--- config.mk ---
export PLATFORM = ihp-sg13g2
export DESIGN_NAME = fetch_stage
export DESIGN_NICKNAME = d
export VERILOG_FILES = /design/src/rtl/cpu_pkg.sv /design/src/rtl/if_id_reg.sv /design/src/rtl/fetch_stage.sv
export SDC_FILE = /design/constraint.sdc
export NUM_CORES = 1
export LEC_CHECK = 0
export ABC_AREA = 1
export BUFFER_PORTS_ARGS = -buffer_cell sg13g2_buf_2
export CORE_ASPECT_RATIO = 1.25
export CORE_MARGIN = 20
export CORE_UTILIZATION = 40
export DETAILED_ROUTE_END_ITERATION = 16
export PLACE_DENSITY = 0.68
export SYNTH_ARGS = -nofsm -noshare
export SYNTH_HDL_FRONTEND = slang
export SYNTH_SLANG_ARGS = --single-unit
--- constraint.sdc ---
create_clock -name clk -period 7.1 [get_ports clk]
set_input_delay 0 -clock clk [delete_from_list [all_inputs] [get_ports clk]]
set_output_delay 0 -clock clk [all_outputs]
set_load 0.05 [all_outputs]
--- src/rtl/cpu_pkg.sv ---
// Shared CPU datapath definitions: widths, the NOP encoding and the fetch FSM states.
package cpu_pkg;

  localparam int          XLEN      = 32;
  localparam logic [31:0] NOP_INSTR = 32'h0000_0000;

  typedef enum logic {
    BOOT = 1'b0,
    RUN  = 1'b1
  } fetch_state_e;

endpackage : cpu_pkg

--- src/rtl/if_id_reg.sv ---
// IF/ID pipeline register: instruction, its PC, PC+4 and a valid bit.
// A flush inserts a bubble and keeps the PC fields, and it wins over a load.
module if_id_reg
  import cpu_pkg::*;
(
  input  logic            clk,
  input  logic            rst_n,
  input  logic            i_load,
  input  logic            i_flush,
  input  logic [XLEN-1:0] i_instr,
  input  logic [XLEN-1:0] i_pc,
  output logic [XLEN-1:0] o_instr,
  output logic [XLEN-1:0] o_pc,
  output logic [XLEN-1:0] o_pc4,
  output logic            o_valid
);

  logic [XLEN-1:0] r_instr;
  logic [XLEN-1:0] r_pc;
  logic [XLEN-1:0] r_pc4;
  logic            r_valid;

  always_ff @(posedge clk or negedge rst_n) begin
    if (!rst_n) begin
      r_instr <= NOP_INSTR;
      r_pc    <= '0;
      r_pc4   <= '0;
      r_valid <= 1'b0;
    end else if (i_flush) begin
      r_instr <= NOP_INSTR;
      r_valid <= 1'b0;
    end else if (i_load) begin
      r_instr <= i_instr;
      r_pc    <= i_pc;
      r_pc4   <= i_pc + XLEN'(4);
      r_valid <= 1'b1;
    end
  end

  assign o_instr = r_instr;
  assign o_pc    = r_pc;
  assign o_pc4   = r_pc4;
  assign o_valid = r_valid;

endmodule : if_id_reg

--- src/rtl/fetch_stage.sv ---
// Instruction-fetch stage: PC, boot/run FSM, retired-fetch counter, misaligned-target flag.
// state | meaning
// BOOT  | one idle edge after reset; inputs ignored, PC and IF/ID hold
// RUN   | per edge: branch redirect+flush, else stall hold, else fetch
module fetch_stage
  import cpu_pkg::*;
#(
  parameter logic [XLEN-1:0] RESET_PC = 32'h0000_0000
) (
  input  logic            clk,
  input  logic            reset,
  output logic [XLEN-1:0] imem_addr,
  input  logic [XLEN-1:0] imem_rdata,
  input  logic            stall,
  input  logic            branch_taken,
  input  logic [XLEN-1:0] branch_target,
  output logic [XLEN-1:0] id_instr,
  output logic [XLEN-1:0] id_pc,
  output logic [XLEN-1:0] id_pc4,
  output logic            id_valid,
  output logic [31:0]     fetch_count,
  output logic            misalign_err
);

  fetch_state_e    r_state;
  logic [XLEN-1:0] r_pc;
  logic [31:0]     r_fetch_count;
  logic            r_misalign;

  logic w_run;
  logic w_flush;
  logic w_load;

  assign w_run   = (r_state == RUN);
  assign w_flush = w_run && branch_taken;
  assign w_load  = w_run && !branch_taken && !stall;

  always_ff @(posedge clk or negedge reset) begin
    if (!reset) begin
      r_state       <= BOOT;
      r_pc          <= RESET_PC;
      r_fetch_count <= '0;
      r_misalign    <= 1'b0;
    end else begin
      case (r_state)
        BOOT: r_state <= RUN;
        RUN: begin
          if (branch_taken) begin
            // Low bits are dropped so fetch stays word-aligned; the flag records the bad target.
            r_pc <= {branch_target[XLEN-1:2], 2'b00};
            if (branch_target[1:0] != 2'b00) r_misalign <= 1'b1;
          end else if (!stall) begin
            r_pc          <= r_pc + XLEN'(4);
            r_fetch_count <= r_fetch_count + 32'd1;
          end
        end
        default: r_state <= BOOT;
      endcase
    end
  end

  if_id_reg u_if_id_reg (
    .clk     (clk),
    .rst_n   (reset),
    .i_load  (w_load),
    .i_flush (w_flush),
    .i_instr (imem_rdata),
    .i_pc    (r_pc),
    .o_instr (id_instr),
    .o_pc    (id_pc),
    .o_pc4   (id_pc4),
    .o_valid (id_valid)
  );

  assign imem_addr    = r_pc;
  assign fetch_count  = r_fetch_count;
  assign misalign_err = r_misalign;

endmodule : fetch_stage

==> results of run 1 <==
==> layout make-up <==
cell class	instances	share of cell area [%]
inverter	84	2.64
multi-input combinational	422	23.3
timing repair buffer	356	20.6
clock buffer	49	8.68
clock inverter	3	0.0942
tie	7	0.293
sequential	157	44.4
==> flip-flops by register name, indices dropped and copies added (netlist names) <==
name,flops
fetch_count,32
u_if_id_reg.o_instr,32
imem_addr,30
u_if_id_reg.o_pc4,30
u_if_id_reg.o_pc,30
misalign_err,1
r_state,1
u_if_id_reg.o_valid,1
==> metal layers <==
metal / vias to the layer above / share of wire, % / global-route usage, %
Metal1: 3137 / - / -
Metal2: 2685 / 55 / 21.6
Metal3: 90 / 43 / 12.2
Metal4: 0 / 2.1 / 0.259
Metal5: - / 0 / 0
==> final timing paths <==
check                                  end  slack [ps]  cells after the start
max                          imem_addr[31]        4070                     14
min                          imem_addr[10]          40                      5
max reg2reg                  imem_addr[31]        4070                     14
min reg2reg                fetch_count[14]         290                      1
max in group asynchronous          r_state        5410                      8
min in group asynchronous  fetch_count[22]         240                      2
==> power groups by stage <==
| stage | combinational [mW] | clock (mW) | sequential, mW |
|---|---|---|---|
| after global placement | 0.542 | 0 | 1.43 |
| after global routing | 0.601 | 1.01 | 1.43 |
| after CTS | 0.569 | 0.975 | 1.42 |
| after floorplan | 0.130 | 0 | 1.65 |
| after detailed placement | 0.545 | 0 | 1.43 |
| final | 0.565 | 0.961 | 1.42 |
==> synthesized netlist by cell type <==
library cell | number | area (sq um)
a21oi_1 | 59 | 535
nand3_1 | 24 | 218
buf_1 | 39 | 283
buf_4 | 2 | 29.0
tielo | 1 | 7.26
buf_8 | 1 | 23.6
nor2_1 | 47 | 341
nor3_1 | 1 | 9.07
buf_2 | 1 | 9.07
nand2_1 | 86 | 624
nor2b_1 | 14 | 127
a22oi_1 | 7 | 75.9
nand4_1 | 12 | 131
nor3_2 | 10 | 163
nand2b_1 | 25 | 227
dfrbpq_1 | 157 | 7690
nor2_2 | 1 | 10.9
a21o_1 | 2 | 25.4
inv_1 | 84 | 457
nor4_1 | 2 | 21.8
o21ai_1 | 75 | 680
mux2_1 | 12 | 218
xor2_1 | 8 | 116
xnor2_1 | 33 | 479
and2_1 | 4 | 36.3
tiehi | 1 | 7.26
==> worst max-delay path, delay by kind of cell (launching register included) <==
family	cells	cell delay (ps)
flip-flops	1	230
AND/OR/NAND/NOR	12	2480
AO/OA/AOI/OAI	1	60
XOR/XNOR	1	130
==> stage by stage <==
step	area [sq um]	hold WS [ps]
final	17300	37.6
after global routing	17300	30.4
after CTS	17300	11.0
after detailed placement	14800	171
after global placement	14800	164
after floorplan	12600	97.0
==> cells in the final DEF (no fill, tap or decap), types with 4 or more instances in the layout <==
cell	count
xor2_1	8
dlygate4sd3_1	65
inv_1	87
nor2b_1	14
nand4_1	12
buf_1	68
nor3_2	10
tielo	6
nand2b_1	25
xnor2_1	33
buf_16	16
dfrbpq_1	157
mux2_1	12
and2_1	4
nor2_1	47
o21ai_1	75
a22oi_1	7
buf_2	223
a21oi_1	59
buf_8	33
nand3_1	24
nand2_1	86
==> cell families after synthesis <==
logic type | count (synthesis) | synth area share [%]
other | 2 | 0.116
flip-flops | 157 | 61.3
multiplexers | 12 | 1.74
buffers and inverters | 127 | 6.39
XOR/XNOR | 41 | 4.74
AND/OR/NAND/NOR | 226 | 15.2
AO/OA/AOI/OAI | 143 | 10.5
==> metrics.cfg, run 1 <==
[run_status]
outcome = finished, violations left
violations = fanout limit

[placed_design]
placed_cells = 961
place_ws_ps = 4020
hpwl_um = 22800
io_buffers = 223
gp_congestion = 0.564

[detailed_routing]
drt-initial-drc-count = 294
postRouteAntennaNets = 0
wirelength_um = 29800
dr_wl_metal4_um = 639
avgRoutedWirePerCell_um = 27.7
drc = 0
firstDrtPassIters = 4
wl_metal3_um = 12700
drt-metal2-wl_um = 16500
vias = 5912
routed_via_density = 5.48

[hold_path]
min-delay-start = branch_taken
hold_class = primary input to flip-flop

[setup_path]
crit-reg2reg-launch = imem_addr[2]
end_kind = flip-flop
cp-startpoint = imem_addr[2]
cp_data_arrival_time_ps = 3280
crit_top_cell = nor3_2
critical_path_peak_fanout = 5
crit_required_ps = 7350
critPathSlowestCell = nand4_1
crit_path_cell_trace = nand2_1 > nor3_2 > nand4_1 > nor3_2 > nand4_1 > nor3_2 > nand4_1 > nor3_2 > nand4_1 > nor3_2 > nand2_1 > xnor2_1 > nor2_1 > o21ai_1
critPathMaxStageDelay_ps = 350
worstSetupStartpointType = flip-flop
critical_path_class = flip-flop to flip-flop

[logic_synthesis]
synth-seq-area-share_pct = 61.3
ys_ff_latch = 157
avgSynthCellArea_sq_um = 17.7
synth_cells = 708
synth.distinct_cells = 26
yosysWarnings = 1
syn_area_sq_mm = 0.0125

[cells_and_area]
syn2layout_area_growth_pct = 38.2
multiInputGateArea_sq_mm = 0.00404
nFillCells = 1636
antennaDiodeCount = 0
fin_nets = 1145
finalNonFillerCells = 1078
seqCellArea_sq_mm = 0.00769
drive_above_1_share_pct = 26.3
final_util_pct = 56.9

[power]
p_seq_share_pct = 48.2
power_switching_mw = 0.746
comb_power_share_pct = 19.2
p_int_mw = 2.20
power.switching_fraction_pct = 25.3
finalPower_mw = 2.95
leakage_nw = 949
vdd_drop_max_uv = 2060
power.density_mw_per_mm2 = 170
clkPwrFrac_pct = 32.6

[floorplanning]
die_w_um = 198
taps = 0
initial_core_util_pct = 41.2
io_pins = 230
die_h_um = 238
fp-row-count = 51
die_area_sq_mm = 0.0472
core_sq_mm = 0.0304

[grt]
grt_overflow = 0
antenna_found_initial = 0
grt_max_degree = 17
grt_pass1_wl_um = 44300
grt_pass1_vias = 6184
grt_usage_pct = 8.28

[cts]
clk_latency_ps = 370
clock-sinks = 157
cts_buffers = 49
holdBufCountCts = 65
clockBufferDepth = 3
htreeDepth = 5
clk_pin_slew_ps = 30
cts_tree = built
post-cts-setup-buffer-count = 0
cts-root-buf = buf_8
ctsResizeCount = 0

[timing]
tightest_slew_ps = 350
slew_viol_final = 0
setup_ws_ps = 4070
rsz0062_at_grt = false
finalCritPeriodShare_pct = 42.7
max_freq_ghz = 0.330
clock_skew_ps = 4.69
drv_fanout = 1
maxSlewHeadroom_pct = 86.1
min_period_ps = 3030
hold_violations = 0
setup_viol = 0
fin_setup_tns_ps = 0

[flow_run]
max_cap_violations = 0

Power figures use the tool's default switching activity.
==> run 2: changes to the inputs <==
==> constraint.sdc (replaced) <==
create_clock -name clk -period 3.1 [get_ports clk]
set_input_delay 0 -clock clk [delete_from_list [all_inputs] [get_ports clk]]
set_output_delay 0 -clock clk [all_outputs]
set_load 0.05 [all_outputs]
==> run 2 against run 1 <==
Effect of this change: the run still ends with fanout limit unresolved; design area rose by 0.44%; count of clock-buffer cells in the layout did not move; global-route usage rose by 0.14 points; sequential power rose by 130%; cell count rose by 0.65%.
==> metrics.cfg, run 2 (synthesis results as in run 1) <==
[cells_and_area]
multiInputGateArea_sq_mm = 0.00404
drive_above_1_share_pct = 26.5
antennaDiodeCount = 0
syn2layout_area_growth_pct = 38.8
mostFrequentLayoutCell = buf_2
seqCellArea_sq_mm = 0.00769
nFillCells = 1603
layout_common_cells = buf_2 (227), dfrbpq_1 (157), inv_1 (87), nand2_1 (86), o21ai_1 (75)
fin_nets = 1152

[floorplanning]
core_sq_mm = 0.0304
taps = 0
initial_core_util_pct = 41.2
fp-row-count = 51
die_area_sq_mm = 0.0472
die_w_um = 198
die_h_um = 238
io_pins = 230

[timing]
fin_setup_tns_ps = 0
setup_viol = 0
slew_viol_final = 0
clock_skew_ps = 5.51
maxSlewHeadroom_pct = 86.2
rsz0062_at_grt = true
drv_fanout = 1
tightest_slew_ps = 346
finalCritPeriodShare_pct = 90.7
min_period_ps = 2810
finalHoldWorstSlack_ps = 86.8
max_freq_ghz = 0.356
hold_violations = 0

[grt]
grt_pass1_wl_um = 45000
grt_pass1_vias = 6182
antenna_found_initial = 0
grt_overflow = 0
grt_max_degree = 17
grt_usage_pct = 8.41

[detailed_routing]
avgRoutedWirePerCell_um = 27.6
wirelength_um = 30000
postRouteAntennaNets = 0
wl_metal3_um = 12700
vias = 5953
drc = 0
firstDrtPassIters = 4
dr_wl_metal4_um = 560
drt-metal2-wl_um = 16700
drt-initial-drc-count = 299
routed_via_density = 5.49

[cts]
clk_pin_slew_ps = 30
cts_buffers = 49
clock-sinks = 157
cts_tree = built
htreeDepth = 5
clockBufferDepth = 3
ctsResizeCount = 0
clk_latency_ps = 370
cts-root-buf = buf_8

[setup_path]
end_kind = flip-flop
crit_required_ps = 3340
critical_path_peak_fanout = 5
critical_path_class = flip-flop to flip-flop
rrSetupSlack_ps = 290
worstSetupStartpointType = flip-flop
cp_data_arrival_time_ps = 3060

[power]
leakage_nw = 955
power.density_mw_per_mm2 = 388
vdd_drop_max_uv = 5970

[run_status]
violations = fanout limit
outcome = finished, violations left

[placed_design]
hpwl_um = 23100
io_buffers = 223
gp_congestion = 0.569

[flow_run]
max_cap_violations = 0

[hold_path]
hold_class = primary input to flip-flop

run 2: layout make-up:
cell class              count  share of cell area, %
inverters                  84                   2.63
clock buffers              49                   8.64
tie cells                   7                  0.292
multi-input cells         422                   23.2
repair buffers            363                   21.0
flip-flops and latches    157                   44.2
clock inverters             3                 0.0938
run 2: repair_timing:
item | CTS | global route
setup buffers | 0 | 4
endpoints found under the hold margin | 67 | 0
hold buffers | 67 | 0
endpoints found under the setup margin | 0 | 12
run 2: worst paths after layout:
kind | startpoint | end | depth (start not counted)
worst max-delay path | imem_addr[2] | imem_addr[28] | 15
worst min-delay path | stall | imem_addr[31] | 6
worst max register to register | imem_addr[2] | imem_addr[28] | 15
worst min register to register | fetch_count[14] | fetch_count[14] | 1
max in group asynchronous | reset | u_if_id_reg.o_instr[28] | 6
min in group asynchronous | reset | fetch_count[23] | 2
run 2: worst max-delay path: stages (launching register included):
cell and delay [ps]:
dfrbpq_1 230, nand2_1 140, nor3_2 160, nand4_1 270, nor3_2 210, nand4_1 150, buf_2 120, nor3_2 160
nand4_1 280, nor3_2 180, nand4_1 250, nor3_2 190, nand2_1 90, xnor2_1 120, nor2_1 80, o21ai_1 70
run 2: where the power goes:
part           switching [mW]  total [mW]  internal (mW)
logic                   0.898        1.29          0.395
clock network           0.670        2.20           1.53
registers               0.145        3.26           3.12
run 2: layer usage:
metal   up-vias  part of all wire [%]  GRT usage [%]
Metal1     3156                     -              -
Metal2     2720                    56           21.9
Metal3       77                    42           12.5
Metal4        0                   1.9          0.333
Metal5        -                     0              0
run 2: through the flow:
| stage | cell area, sq um | setup slack, ps | power [mW] | util (%) | std cells |
|---|---|---|---|---|---|
| 3_5_place_dp | 14800 | 162 | 4.53 | 48.5 | 962 |
| 3_3_place_gp | 14800 | 327 | 4.51 | 48.5 | 962 |
| 5_1_grt | 17400 | -20.3 | 6.98 | 57.2 | 1085 |
| 2_1_floorplan | 12600 | 539 | 4.07 | - | 713 |
| 4_1_cts | 17400 | 155 | 6.79 | 57.1 | 1081 |
| 6_report | 17400 | 288 | 6.76 | 57.2 | 1085 |
==> run 3: changes to the inputs <==
--- a/config.mk
+++ b/config.mk
@@ -7,11 +7,14 @@
 export LEC_CHECK = 0
 export ABC_AREA = 1
 export BUFFER_PORTS_ARGS = -buffer_cell sg13g2_buf_2
+export CELL_PAD_IN_SITES_DETAIL_PLACEMENT = 1
+export CELL_PAD_IN_SITES_GLOBAL_PLACEMENT = 2
 export CORE_ASPECT_RATIO = 1.25
 export CORE_MARGIN = 20
-export CORE_UTILIZATION = 40
+export CORE_UTILIZATION = 34
 export DETAILED_ROUTE_END_ITERATION = 16
-export PLACE_DENSITY = 0.68
+export PLACE_DENSITY = 0.85
+export SLEW_MARGIN = 20
 export SYNTH_ARGS = -nofsm -noshare
 export SYNTH_HDL_FRONTEND = slang
 export SYNTH_SLANG_ARGS = --single-unit
==> constraint.sdc (replaced) <==
create_clock -name clk -period 3.2 [get_ports clk]
set_input_delay 0 -clock clk [delete_from_list [all_inputs] [get_ports clk]]
set_output_delay 0 -clock clk [all_outputs]
set_load 0.05 [all_outputs]
==> run 3 against run 2 <==
Effect of this change: the flow still finishes with violations (fanout limit); clock skew increased by 0.56 ps; clock power decreased by 3%; worst hold slack improved by 69 ps; critical path type unchanged; global-route usage decreased by 0.39 points.
==> metrics.cfg, run 3 (synthesis results as in run 1) <==
[detailed_routing]
firstDrtPassIters = 4
drt-initial-drc-count = 187
wirelength_um = 32600
postRouteAntennaNets = 0
avgRoutedWirePerCell_um = 30.0
drc = 0
vias = 5990
routed_via_density = 5.51

[cells_and_area]
mostFrequentLayoutCell = buf_2
final_util_pct = 48.1
fin_nets = 1155
seqCellArea_sq_mm = 0.00769
antennaDiodeCount = 0
nFillCells = 2417
syn2layout_area_growth_pct = 39.1
drive_above_1_share_pct = 26.2
multiInputGateArea_sq_mm = 0.00404
layout_common_cells = buf_2 (224), dfrbpq_1 (157), inv_1 (87), nand2_1 (86), o21ai_1 (75)

[grt]
grt_pass1_wl_um = 49000
grt_pass1_vias = 6537
antenna_found_initial = 0
grt_usage_pct = 8.02
grt_overflow = 0
grt_max_degree = 17

[floorplanning]
core_sq_mm = 0.0363
taps = 0
die_area_sq_mm = 0.0540
die_h_um = 255
io_pins = 230
fp-row-count = 56
die_w_um = 212
initial_core_util_pct = 34.6

[setup_path]
cp_data_arrival_time_ps = 3080
critPathSlowestCell = nand4_1
critical_path_peak_fanout = 5
worstSetupStartpointType = flip-flop
crit-reg2reg-launch = imem_addr[2]
critical_path_buf_inv_count = 2
critical_path_class = flip-flop to flip-flop
crit_path_cell_trace = nand2_1 > nor3_2 > nand4_1 > nor3_2 > nand4_1 > nor3_2 > nand4_1 > buf_2 > nor3_2 > nand4_1 > buf_4 > nor3_2 > nand2_1 > xnor2_1 > nor2_1 > o21ai_1
rrSetupSlack_ps = 370
r2r_cells = 16
end_kind = flip-flop
cpLargestDelayFamily = simple AND/OR/NAND/NOR gates
crit_required_ps = 3450
critPathMaxStageDelay_ps = 300
crit_top_cell = nor3_2
worstReg2RegEnd = imem_addr[31]

[placed_design]
hpwl_um = 24800
gp_congestion = 0.549
io_buffers = 223
place_ws_ps = 69.6

[cts]
clockBufferDepth = 3
cts-root-buf = buf_8
clk_pin_slew_ps = 30
cts_buffers = 49
clk_latency_ps = 370
htreeDepth = 5
cts_tree = built
clock-sinks = 157

[power]
leakage_nw = 1210
power.density_mw_per_mm2 = 376
vdd_drop_max_uv = 5370

[timing]
tightest_slew_ps = 321
drv_fanout = 1
maxSlewHeadroom_pct = 87.2
setup_viol = 0
clock_skew_ps = 6.07
fin_setup_tns_ps = 0
slew_viol_final = 0
max_freq_ghz = 0.354
hold_violations = 0
setup_ws_ps = 372
finalCritPeriodShare_pct = 88.4
min_period_ps = 2830
rsz0062_at_grt = false

[hold_path]
hold_depth = 6
hold_path_end = imem_addr[31]
min-delay-start = stall
hold_class = primary input to flip-flop

[run_status]
violations = fanout limit
outcome = finished, violations left

[flow_run]
max_cap_violations = 0

run 3: cell types whose count changed in the layout (fill, tap and decap cells not counted), sizes merged:
cell,delta
dlygate4sd3,+2
buf,+1
run 3: cell type report:
class	instances	area share [%]
repair buffers	366	21.2
flip-flops and latches	157	44.1
clock buffers	49	8.62
multi-input cells	422	23.1
tie cells	7	0.291
inverters	84	2.62
clock inverters	3	0.0936
run 3: per-layer routing:
layer	up-vias	routed length, um	global-route usage [%]
Metal5	-	0	0
Metal4	0	397	0.0736
Metal3	58	13400	11.6
Metal2	2764	18800	21.5
Metal1	3168	-	-
run 3: metrics by stage:
stage / hold WS [ps] / total power [mW] / instance area [sq um] / std cells
after floorplan: 97.0 / 3.95 / 12600 / 713
after global placement: 165 / 4.39 / 14800 / 963
after detailed placement: 170 / 4.40 / 14800 / 963
after CTS: 117 / 6.61 / 17400 / 1084
after global routing: 145 / 6.81 / 17500 / 1088
final: 156 / 6.57 / 17500 / 1088
run 3: worst max path at each step:
stage | from | endpoint | cells past startpoint
after floorplan | imem_addr[2] | u_if_id_reg.o_pc4[31] | 14
after detailed placement | imem_addr[2] | u_if_id_reg.o_pc4[29] | 13
final | imem_addr[2] | imem_addr[31] | 16
after CTS | imem_addr[2] | imem_addr[31] | 14
after global routing | imem_addr[2] | imem_addr[31] | 16
after global placement | imem_addr[2] | imem_addr[31] | 14
run 3: worst min-delay path, stage by stage:
cell and delay, ps:
buf_2 60, inv_1 50, o21ai_1 110, buf_1 170, nand2_1 60, o21ai_1 40
run 3: power breakdown:
part           total, mW  internal (mW)  switching (mW)
clock               2.14           1.48           0.654
sequential          3.16           3.02           0.142
combinational       1.27          0.385           0.882
run 3: repair_timing:
item                                    in CTS  in global routing
hold buffers                                69                  0
setup buffers                                0                  4
endpoints found under the setup margin       0                 13
resized for setup                            0                  0
endpoints found under the hold margin       68                  0
